<file path="config.mk">
export PLATFORM = ihp-sg13g2
export DESIGN_NAME = barrel_shifter
export DESIGN_NICKNAME = d
export VERILOG_FILES = /design/src/rtl/barrel_shifter_pkg.sv /design/src/rtl/barrel_stage.sv /design/src/rtl/barrel_shifter.sv
export SDC_FILE = /design/constraint.sdc
export NUM_CORES = 1
export LEC_CHECK = 0
export ABC_AREA = 0
export BUFFER_PORTS_ARGS = -buffer_cell sg13g2_buf_2
export CORE_MARGIN = 22
export CORE_UTILIZATION = 45
export DETAILED_ROUTE_END_ITERATION = 12
export PLACE_DENSITY = 0.67
export SLEW_MARGIN = 25
export SYNTH_ARGS = -nofsm -noshare
export SYNTH_HDL_FRONTEND = slang
export SYNTH_SLANG_ARGS = --single-unit
</file>
<file path="constraint.sdc">
create_clock -name clk -period 2.3 [get_ports clk]
set_clock_uncertainty 0.15 [all_clocks]
set_input_delay 0.575 -clock clk [delete_from_list [all_inputs] [get_ports clk]]
set_output_delay 0.575 -clock clk [all_outputs]
set_load 0.005 [all_outputs]
</file>
<file path="src/rtl/barrel_shifter_pkg.sv">
// Shared encodings for the barrel shifter: operation modes and shift direction.
package barrel_shifter_pkg;

  localparam logic [1:0] MODE_LOGICAL  = 2'b00;
  localparam logic [1:0] MODE_ROTATE   = 2'b01;
  localparam logic [1:0] MODE_ARITH    = 2'b10;
  localparam logic [1:0] MODE_RESERVED = 2'b11;  // decodes as logical

  localparam logic DIR_LEFT  = 1'b1;
  localparam logic DIR_RIGHT = 1'b0;

endpackage : barrel_shifter_pkg

</file>
<file path="src/rtl/barrel_stage.sv">
// One mux stage of the shifter: left shift/rotate by a fixed amount when enabled.
module barrel_stage #(
  parameter int WIDTH = 8,
  parameter int SHIFT = 1
) (
  input  logic [WIDTH-1:0] data_i,
  input  logic             en,
  input  logic             rotate,
  input  logic             fill,
  output logic [WIDTH-1:0] data_o
);

  logic [WIDTH-1:0] shifted;

  always_comb begin
    if (rotate) begin
      shifted = {data_i[WIDTH-1-SHIFT:0], data_i[WIDTH-1:WIDTH-SHIFT]};
    end else begin
      shifted = {data_i[WIDTH-1-SHIFT:0], {SHIFT{fill}}};
    end
    data_o = en ? shifted : data_i;
  end

endmodule : barrel_stage

</file>
<file path="src/rtl/barrel_shifter.sv">
// Registered barrel shifter: right shifts reuse the left-shift network via bit reversal.
module barrel_shifter
  import barrel_shifter_pkg::*;
#(
  parameter  int WIDTH = 8,
  localparam int SHW   = $clog2(WIDTH)
) (
  input  logic             clk,
  input  logic             rst_n,
  input  logic             in_valid,
  input  logic [WIDTH-1:0] In,
  input  logic [SHW-1:0]   n,
  input  logic             Lr,
  input  logic [1:0]       mode,
  output logic [WIDTH-1:0] Out,
  output logic             out_valid
);

  logic [WIDTH-1:0] pre_shift;
  logic [WIDTH-1:0] result;
  logic             rotate;
  logic             fill_bit;
  logic [WIDTH-1:0] stage_data [SHW+1];

  logic [WIDTH-1:0] out_d, out_q;
  logic             out_valid_d, out_valid_q;

  // Arithmetic fill only matters going right; after reversal the original MSB
  // lands at the LSB end, which is exactly where the left network fills.
  always_comb begin
    rotate   = (mode == MODE_ROTATE);
    fill_bit = (mode == MODE_ARITH) && (Lr == DIR_RIGHT) && In[WIDTH-1];
    for (int i = 0; i < WIDTH; i++) begin
      pre_shift[i] = (Lr == DIR_LEFT) ? In[i] : In[WIDTH-1-i];
    end
  end

  assign stage_data[0] = pre_shift;

  for (genvar k = 0; k < SHW; k++) begin : g_stage
    barrel_stage #(
      .WIDTH (WIDTH),
      .SHIFT (1 << k)
    ) u_stage (
      .data_i (stage_data[k]),
      .en     (n[k]),
      .rotate (rotate),
      .fill   (fill_bit),
      .data_o (stage_data[k+1])
    );
  end

  // NOTE: every variable written here gets a value on every path (Out holds
  // via an explicit out_q term), so no latch is inferred.
  always_comb begin
    for (int i = 0; i < WIDTH; i++) begin
      result[i] = (Lr == DIR_LEFT) ? stage_data[SHW][i] : stage_data[SHW][WIDTH-1-i];
    end
    out_d       = in_valid ? result : out_q;
    out_valid_d = in_valid;
  end

  // NOTE: state registers use non-blocking assignments so all flops update
  // together on the edge regardless of statement order.
  always_ff @(posedge clk or negedge rst_n) begin
    if (!rst_n) begin
      out_q       <= '0;
      out_valid_q <= 1'b0;
    end else begin
      out_q       <= out_d;
      out_valid_q <= out_valid_d;
    end
  end

  assign Out       = out_q;
  assign out_valid = out_valid_q;

endmodule : barrel_shifter

</file>
### Word-level counts from Yosys, hierarchy flattened

Cells that the tools add are included.

* equal/unequal tests: 2
* reduce and logical (&&, ||, !) cells: 2
* muxes and demuxes: 22
* bitwise operators: 1

Operators by type and width (count)
* 8-bit two-way mux: 3
* 1-bit two-way mux: 17
* 4-bit two-way mux: 1
* 2-bit by 1-bit equality test with 1-bit output (second input constant): 1
* 2-bit equality test (second input constant): 1
* 1-bit logical AND: 2
* 2-bit two-way mux: 1
* 1-bit inverter: 1

* bits in registers: 9
* word-level logic and storage cells: 29
* output and inout bits: 9
* bits of input ports: 17

### Depth between registers and ports, before layout

Gate-level depths: netlist of run 1.

* word-level depth: 10
* depth in mapped cells: 8
* gate-level depth less buffers: 6

### Cells and area by module

From an unflattened synthesis of run 1, not the netlist that was laid out.

* cells, all modules: 75
* area, all modules: 1616.6 um^2

By module, submodules not included
* barrel_shifter: area each 983.4 um^2, cells each 41, sequential area each 440.9 um^2, times used 1
* barrel_stage at g_stage[2].u_stage: area each 241.3 um^2, cells each 13, sequential area each 0.0 um^2, times used 1
* barrel_stage at g_stage[1].u_stage: area each 205.0 um^2, cells each 11, sequential area each 0.0 um^2, times used 1
* barrel_stage at g_stage[0].u_stage: area each 186.9 um^2, cells each 10, sequential area each 0.0 um^2, times used 1

### Least setup slack after synthesis of run 1

Ideal clock, no wire load.

* kind: in2reg
* from: in Lr
* to: reg out_q[3] (netlist: Out[3])
* arrival time: 1.345 ns
* setup slack: 0.681 ns
* buffers on the path: 1
* library setup time: 0.124 ns
* stages: 7
* cell sequence: buf_16 -> mux4_1 -> a221oi_1 -> a221oi_1 -> mux2_1 -> o21ai_1 -> o21ai_1

* longest elaborated chain between the ends: 8

RTL lines
* from (decl): RTL line barrel_shifter.sv:13 `input logic Lr,`
* 1-bit inverter: RTL line barrel_shifter.sv:32 `fill_bit = (mode == MODE_ARITH) && (Lr == DIR_RIGHT) && In[WIDTH-1];`
* 1-bit logical AND (2 in series): RTL line barrel_shifter.sv:32
* 1-bit two-way mux: RTL line barrel_stage.sv:16 `if (rotate) begin`
* 8-bit two-way mux (3 in series): RTL line barrel_stage.sv:21 `data_o = en ? shifted : data_i;`
* 1-bit two-way mux *: RTL line barrel_shifter.sv:57 `result[i] = (Lr == DIR_LEFT) ? stage_data[SHW][i] : stage_data[SHW][WIDTH-1-i];`
* to (signal assigned): RTL line barrel_shifter.sv:70 `out_q <= out_d;`
* to (decl): RTL line barrel_shifter.sv:25 `logic [WIDTH-1:0] out_d, out_q;`

Every way passes the cells marked *; elsewhere a longest branch is shown, timed or not.
A chain may end at the register's enable or synchronous reset.

### Worst setup path in the final report of run 1

* from: in mode[0]
* to: reg out_q[3] (netlist: Out[3])

* longest elaborated chain between the ends: 8

RTL lines
* from (decl): RTL line barrel_shifter.sv:14 `input logic [1:0] mode,`
* 2-bit equality test: RTL line barrel_shifter.sv:32
* 1-bit logical AND (2 in series): RTL line barrel_shifter.sv:32
* 1-bit two-way mux: RTL line barrel_stage.sv:16
* 8-bit two-way mux (2 in series): RTL line barrel_stage.sv:21
* 8-bit two-way mux *: RTL line barrel_stage.sv:21
* 1-bit two-way mux *: RTL line barrel_shifter.sv:57

Marks and branches as above.

==> results.toml, run 1 <==
[sta]
timing.hold.ws_ns = 0.143
setup_violations = 0
fmax_mhz = 554
fin_setup_tns_ns = 0
rsz0062_at_grt = "no"
slew_viol_final = 0
fin_crit_ns = 1.81
drv_fanout = 0
hold_viol = 0
worst_pin_slew_ns = 0.202
finalWorstSetupSlack_ns = 0.493
final.period_utilization_pct = 78.5
slew_headroom_pct = 92.0

[clock_tree]
clkSinkCount = 9
ctsResizeCount = 0
clockBufferDepth = 2
cts_tree = "done"
cts-buffers-inserted = 3
cts.clk_slew.worst_paths_ns = 0.05
clock_latency_ns = 0.15
cts_setup_buffers = 0
cts_root_buf = "buf_2"
htree_levels = 1
hold_buffers = 0

[cells_and_area]
final_nets = 157
final_cell_area_um2 = 2000
final_cell_mix = "buf_2, o21ai_1, nor2_1, mux2_1, mux4_1"
multi_input_area_um2 = 1210
area.growth.synth_to_final_pct = 8.97
fill_cells = 225
stdcell_count = 139
final_common_cell = "buf_2"
seqCellArea_um2 = 441
drive_above_1_share_pct = 23.0
final_core_util_pct = 51.9
diodes = 0

[setup_path]
crit_path_end_kind = "register"
crit_chain = "buf_2 -> nor2b_1 -> buf_1 -> a21oi_1 -> a221oi_1 -> mux2_1 -> o21ai_1 -> o21ai_1"
r2r_start = "Out[0]"
required_ns = 2.18
crit_top_cell = "o21ai_1"
worst_path_largest_cell_delay_ns = 0.22
path_class = "in2reg"
critical_path.endpoint = "Out[3]"
worst_r2r_path_depth = 2
r2r-end = "Out[0]"
crit_arrival_ns = 1.68
cp_max_fo = 8
start_kind = "input port"
crit_start = "mode[0]"
critPathSlowestCell = "a221oi_1"
r2r_slack_ns = 1.70

[floorplanning]
rows = 16
n_tap_cell = 0
start_util_pct = 47.7
io_pins = 26
fp.dieH_um = 108
die_x_um = 108
coreArea_um2 = 3860
die_area_um2 = 11700

[detailed_routing]
vias = 939
dr.pass1.iters = 4
viasPerCell = 6.76
ant_nets = 0
drc = 0
wirelength_um = 3580
first_iter_violations = 67
wl_per_cell_um = 25.8

[synth]
yosysSeqAreaShare_pct = 24.0
synth_top_area_cell = "dfrbpq_1"
avgSynthCellArea_um2 = 16.9
yosysUniqueCellTypes = 24
postSynthCellCount = 109
synth.area.top_cells = "dfrbpq_1, mux4_1, mux2_1, o21ai_1, buf_16"
ys_warn_count = 1
synth_seq_cells = 9
yosysTopAreaCellShare_pct = 24.0
syn_area_um2 = 1840
syn-num-nets = 126

[global_route]
grt_first_pass_wirelength_um = 5590
grt_overflow = 0
antenna_found_initial = 0
grt_max_degree = 9
track_usage_pct = 4.35
grt_pass1_vias = 939

[placed_design]
place.gp.congestion = 0.503
pre_cts_slack_ns = 0.346
dp_hpwl_um = 2980
io_buffers = 25
dp.cells = 135
place_area_um2 = 1970

[worst_hold_path]
whs_path_depth = 2
holdCritPathClass = "reg2reg"

[power]
powerDensity_nw_per_um2 = 217
total_power_mw = 0.435
power.leakage_nw = 126
ir_worst_vdd_v = 0.000458

[job]
drv_cap = 0

[outcome]
status = "completed"
-- worst min path at each step --
stage,start,to,slack [ns]
3_3_place_gp,Out[4],Out[4],0.13
3_5_place_dp,Out[4],Out[4],0.13
2_1_floorplan,Out[4],Out[4],0.13
5_1_grt,Out[4],Out[4],0.18
4_1_cts,Out[4],Out[4],0.15
6_report,Out[4],Out[4],0.14
-- synth_stat cells --
cell      number
o21ai_1       16
mux2_1        11
nor2_1        11
mux4_1        10
dfrbpq_1       9
a21oi_1        7
a22oi_1        6
nand2_1        6
a21o_1         4
a221oi_1       4
inv_1          4
buf_2          3
nor2b_1        3
and2_1         2
buf_16         2
nand2b_1       2
nand3_1        2
a21oi_2        1
buf_1          1
buf_4          1
buf_8          1
inv_2          1
or2_1          1
xor2_1         1
-- registers in the layout (all words and copies together), names as in the netlist --
signal	flops
out_valid	1
Out	8
-- layer usage --
metal / wire [um] / part of all wire (%) / GRT usage, %
Metal5: 0 / 0 / 0
Metal4: 116 / 3.2 / 0.130
Metal3: 1520 / 42 / 6.54
Metal2: 1950 / 54 / 11.4
-- where the power goes --
group          internal (mW)  total, mW  switching (mW)
sequential             0.234      0.240         0.00631
clock                 0.0272     0.0589          0.0317
combinational         0.0708      0.136          0.0656
-- kinds of logic (layout without fill, tap and decap cells) --
group / Yosys count / count (layout) / share of synthesized area (%)
AND/OR/NAND/NOR: 27 / 27 / 11.6
buffers and inverters: 13 / 43 / 10.5
XOR/XNOR: 1 / 1 / 0.789
flip-flops: 9 / 9 / 24.0
multiplexers: 21 / 21 / 31.6
AO/OA/AOI/OAI: 38 / 38 / 21.6
-- layout make-up --
cell class	count	share of cell area, %
flip-flops and latches	9	22.0
repair buffers	34	14.8
clock inverters	1	0.271
clock buffers	3	1.36
inverters	5	1.45
multi-input cells	87	60.2
-- worst max-delay path: cells and delay by family --
family,cells,cell delay (ns)
AO/OA/AOI/OAI,4,0.48
buffers and inverters,2,0.26
multiplexers,1,0.17
AND/OR/NAND/NOR,1,0.19
(Power assumes the default switching activity.)
==> run 2: changes to the inputs <==
--- a/config.mk
+++ b/config.mk
@@ -5,12 +5,12 @@
 export SDC_FILE = /design/constraint.sdc
 export NUM_CORES = 1
 export LEC_CHECK = 0
-export ABC_AREA = 0
+export ABC_AREA = 1
 export BUFFER_PORTS_ARGS = -buffer_cell sg13g2_buf_2
 export CORE_MARGIN = 22
 export CORE_UTILIZATION = 45
 export DETAILED_ROUTE_END_ITERATION = 12
-export PLACE_DENSITY = 0.67
+export PLACE_DENSITY = 0.68
 export SLEW_MARGIN = 25
 export SYNTH_ARGS = -nofsm -noshare
 export SYNTH_HDL_FRONTEND = slang
==> constraint.sdc (replaced) <==
create_clock -name clk -period 1.82 [get_ports clk]
set_clock_uncertainty 0.15 [all_clocks]
set_input_delay 0.455 -clock clk [delete_from_list [all_inputs] [get_ports clk]]
set_output_delay 0.455 -clock clk [all_outputs]
set_load 0.005 [all_outputs]
==> run 2 against run 1 <==
  * Die area is 2.8% lower
  * Synthesized cell count rose by 38%
  * Non-clock buffer count shrank 1
  * Design area shrank 3.0%
==> results.toml, run 2 <==
[clock_tree]
htree_levels = 1
cts_root_buf = "buf_2"
cts.clk_slew.worst_paths_ns = 0.05
hold_buffers = 0
clkSinkCount = 9
clockBufferDepth = 2
clock_latency_ns = 0.15
cts_setup_buffers = 0
ctsResizeCount = 0
cts-buffers-inserted = 3
cts_tree = "done"

[synth]
postSynthCellCount = 150
yosysSeqAreaShare_pct = 25.1
syn_area_um2 = 1750
yosysTopAreaCellShare_pct = 25.1
synth_top_area_cell = "dfrbpq_1"
synth.most_common_cell = "nand2_1"
synth_seq_cells = 9
syn-num-nets = 167
ys.flop_type = "dfrbpq_1"
yosysUniqueCellTypes = 15
synth.area.top_cells = "dfrbpq_1, nand3_1, nand2_1, nand2_2, buf_16"
netlist_top_cells_count = "nand2_1, nand3_1, nand2_2"
avgSynthCellArea_um2 = 11.7
ys_warn_count = 1

[detailed_routing]
wl_metal2_um = 1980
wl_metal4_um = 49
wl_per_cell_um = 20.4
vias = 1034
dr.pass1.iters = 2
drc = 0
ant_nets = 0
wirelength_um = 3730
viasPerCell = 5.65
dr_wl_metal3_um = 1700
first_iter_violations = 35

[setup_path]
path_class = "in2reg"
critical_path.endpoint = "Out[2]"
worst_r2r_path_depth = 2
cp_max_fo = 6
r2r_slack_ns = 1.26
crit_start = "Lr"
crit_path_end_kind = "register"
start_kind = "input port"
r2r-end = "Out[3]"
r2r_start = "Out[3]"
crit_arrival_ns = 1.44
required_ns = 1.71

[global_route]
grt_overflow = 0
grt_pass1_vias = 1115
grt_max_degree = 9
antenna_found_initial = 0
track_usage_pct = 5.14
grt_first_pass_wirelength_um = 6540

[cells_and_area]
area.growth.synth_to_final_pct = 10.9
diodes = 0
final_common_cell = "nand2_1"
drive_above_1_share_pct = 29.0
largest_reg_flops = 8
fill_cells = 246
final_nets = 201
final_cell_mix = "nand2_1, nand3_1, buf_2"
stdcell_count = 183

[sta]
setup_violations = 0
fin_setup_tns_ns = 0
fmax_mhz = 645
finalWorstSetupSlack_ns = 0.270
fin_crit_ns = 1.55
hold_viol = 0
timing.hold.ws_ns = 0.151
worst_pin_slew_ns = 0.210
drv_fanout = 0
slew_headroom_pct = 91.6
slew_viol_final = 0
final.period_utilization_pct = 85.2
rsz0062_at_grt = "no"

[placed_design]
dp_hpwl_um = 3180
io_buffers = 25
dp.cells = 179
pre_cts_slack_ns = 0.123
place.gp.congestion = 0.491

[outcome]
status = "completed"

[power]
power.leakage_nw = 119
powerDensity_nw_per_um2 = 270
ir_worst_vdd_v = 0.00369
total_power_mw = 0.526

[floorplanning]
n_tap_cell = 0
die_area_um2 = 11300
die_x_um = 106
coreArea_um2 = 3740
rows = 16
io_pins = 26
fp.dieH_um = 106
start_util_pct = 46.9

[job]
drv_cap = 0

[worst_hold_path]
holdCritPathClass = "reg2reg"
==> run 2: cell families (layout without fill, tap and decap cells) <==
family | Yosys count | after routing | share of synthesized area (%)
buffers and inverters | 10 | 43 | 11.2
DFF | 9 | 9 | 25.1
AOI/OAI and AO/OA | 3 | 3 | 1.55
and+or+nand+nor | 128 | 128 | 62.2
==> run 2: metal layers <==
metal	global-route usage (%)	vias up	share of wire [%]
Metal3	8.13	14	46
Metal5	0	-	0
Metal1	-	567	-
Metal2	13.1	453	53
Metal4	0	0	1.3
==> run 2: worst max-delay path, cell delays in order <==
cell and delay [ns]:
buf_2 0.14, buf_1 0.18, nand2_1 0.09, nand3_1 0.07
nand3_1 0.12, nand2_1 0.07, nand2_1 0.05, nand2_1 0.05
nand2_2 0.05, nand2_1 0.04, nand3_1 0.08, nand2_1 0.05
==> run 2: worst min path at each step <==
stage | from | end | slack [ns] | depth (start not counted)
after global routing | Out[7] | Out[7] | 0.18 | 2
final | Out[5] | Out[5] | 0.15 | 2
after global placement | Out[6] | Out[6] | 0.13 | 2
after detailed placement | Out[4] | Out[4] | 0.14 | 2
after floorplan | Out[1] | Out[1] | 0.13 | 2
after CTS | Out[4] | Out[4] | 0.16 | 2
==> run 2: through the flow <==
stage,cell area [um^2],utilization (%)
4_1_cts,1950,51.9
2_1_floorplan,1750,-
6_report,1950,51.9
3_3_place_gp,1910,51.1
5_1_grt,1950,51.9
3_5_place_dp,1910,51.1
==> run 2: layout make-up <==
class / count / area, um^2 / area share [%]
repair buffers: 33 / 287 / 14.7
clock inverters: 1 / 5.44 / 0.280
flip-flops and latches: 9 / 441 / 22.7
multi-input cells: 131 / 1120 / 57.5
inverters: 6 / 67.1 / 3.45
clock buffers: 3 / 27.2 / 1.40
==> run 2: where the power goes <==
part           switching (mW)  internal [mW]  total, mW
clock network          0.0422         0.0344     0.0766
logic                  0.0882         0.0613      0.150
registers             0.00685          0.293      0.299
==> run 3: changes to the inputs <==
--- a/config.mk
+++ b/config.mk
@@ -7,10 +7,12 @@
 export LEC_CHECK = 0
 export ABC_AREA = 1
 export BUFFER_PORTS_ARGS = -buffer_cell sg13g2_buf_2
+export CELL_PAD_IN_SITES_DETAIL_PLACEMENT = 0
+export CELL_PAD_IN_SITES_GLOBAL_PLACEMENT = 1
 export CORE_MARGIN = 22
-export CORE_UTILIZATION = 45
+export CORE_UTILIZATION = 40
 export DETAILED_ROUTE_END_ITERATION = 12
-export PLACE_DENSITY = 0.68
+export PLACE_DENSITY_LB_ADDON = 0.1
 export SLEW_MARGIN = 25
 export SYNTH_ARGS = -nofsm -noshare
 export SYNTH_HDL_FRONTEND = slang
==> run 3 against run 2 <==
  * Sequential share of layout area shrank 0.17 points
  * Die area is 7.2% higher
  * Worst hold slack got worse by 0.0058 ns
  * Setup slack gained 0.090 ns
  * Register-to-register slack barely moved
  * Cell count stayed put
  * Sequential cell count unchanged
  * Critical endpoint is now Out[4]
  * Largest power group unchanged
==> results.toml, run 3 (synthesis gave the netlist of run 2 again) <==
[detailed_routing]
dr.pass1.iters = 4
first_iter_violations = 71
vias = 1037
drc = 0
wl_per_cell_um = 19.9
ant_nets = 0
viasPerCell = 5.67
wirelength_um = 3640

[placed_design]
place.gp.congestion = 0.510
io_buffers = 25
dp_hpwl_um = 3110

[sta]
slew_headroom_pct = 91.5
rsz0062_at_grt = "no"
final.period_utilization_pct = 80.2
fin_setup_tns_ns = 0
fin_crit_ns = 1.46
slew_viol_final = 0
setup_violations = 0
hold_viol = 0
worst_pin_slew_ns = 0.214
drv_fanout = 0
fmax_mhz = 685
timing.hold.ws_ns = 0.145

[cells_and_area]
final_common_cell = "nand2_1"
largest_reg_flops = 8
final_cell_mix = "nand2_1, nand3_1, buf_2"
multi_input_area_um2 = 1120
drive_above_1_share_pct = 29.0
area.growth.synth_to_final_pct = 11.7
fill_cells = 290
diodes = 0
seqCellArea_um2 = 441
final_nets = 201

[floorplanning]
n_tap_cell = 0
fp.dieH_um = 110
start_util_pct = 41.5
die_x_um = 110
io_pins = 26
die_area_um2 = 12200
rows = 17
coreArea_um2 = 4230

[power]
power.leakage_nw = 146
ir_worst_vdd_v = 0.00195
powerDensity_nw_per_um2 = 267
total_power_mw = 0.524

[job]
drv_cap = 0

[clock_tree]
clkSinkCount = 9
cts.clk_slew.worst_paths_ns = 0.05
cts_tree = "done"
clock_latency_ns = 0.15
cts_root_buf = "buf_2"
hold_buffers = 0
htree_levels = 1
ctsResizeCount = 0
cts-buffers-inserted = 3
clockBufferDepth = 2
cts_setup_buffers = 0

[setup_path]
path_class = "in2reg"
worst_path_largest_cell_delay_ns = 0.13
start_kind = "input port"
crit_path_end_kind = "register"
cp_num_buf_inv = 2
crit_top_cell = "nand2_1"
crit_chain = "buf_2 -> buf_8 -> nand2_1 -> nand3_1 -> nand3_1 -> nand2_1 -> nand2_1 -> nand2_1 -> nand2_1 -> nand2_1 -> nand3_1 -> nand2_1"
required_ns = 1.71
critPathSlowestCell = "buf_2"
crit_arrival_ns = 1.35
path_delay_family = "simple AND/OR/NAND/NOR gates"
cp_max_fo = 8

[global_route]
grt_overflow = 0
grt_pass1_vias = 1113
grt_first_pass_wirelength_um = 6380
grt_max_degree = 9
track_usage_pct = 4.52
antenna_found_initial = 0

[worst_hold_path]
holdCritPathClass = "reg2reg"

[outcome]
status = "completed"
-- run 3: cell count changes in the layout (fill, tap and decap cells not counted) --
cell   delta
buf_8     +1
buf_2     -1
-- run 3: metal layers --
| layer | part of all wire (%) | wire length [um] | GRT usage (%) |
|---|---|---|---|
| Metal4 | 1.6 | 57 | 0 |
| Metal5 | 0 | 0 | 0 |
| Metal3 | 45 | 1630 | 6.90 |
| Metal2 | 54 | 1950 | 11.8 |
-- run 3: worst register-to-register path, delay by kind of cell (launching register included) --
family,cells,stage delay [ns]
AND/OR/NAND/NOR,2,0.12
flip-flops,1,0.20
-- run 3: path summary, 6_finish.rpt --
check	start	to	slack, ns	cells after the start
min in group asynchronous	rst_n	Out[7]	0.31	1
setup reg to reg	Out[5]	Out[5]	1.25	2
hold reg to reg	Out[1]	Out[1]	0.15	2
max in group asynchronous	rst_n	Out[6]	0.93	2
hold / removal	Out[1]	Out[1]	0.15	2
setup / recovery	Lr	Out[4]	0.36	12
-- run 3: where the power goes --
group | internal (mW) | switching (mW)
Sequential | 0.293 | 0.00660
Combinational | 0.0628 | 0.0871
Clock | 0.0343 | 0.0403
Total | 0.390 | 0.134
-- run 3: through the flow --
step / cell area [um^2] / util, % / worst slack (ns) / instances
6_report: 1960 / 46.4 / 0.360 / 183
5_1_grt: 1960 / 46.4 / 0.215 / 183
2_1_floorplan: 1750 / - / 0.464 / 150
3_5_place_dp: 1930 / 45.6 / 0.212 / 179
4_1_cts: 1960 / 46.4 / 0.374 / 183
3_3_place_gp: 1930 / 45.6 / 0.209 / 179
-- run 3: final cells by class --
cell class                      count  share of cell area, %
Multi-Input combinational cell    131                   57.0
Sequential cell                     9                   22.5
Timing Repair Buffer               33                   15.4
Inverter                            6                   3.43
Clock buffer                        3                   1.39
Clock inverter                      1                  0.278
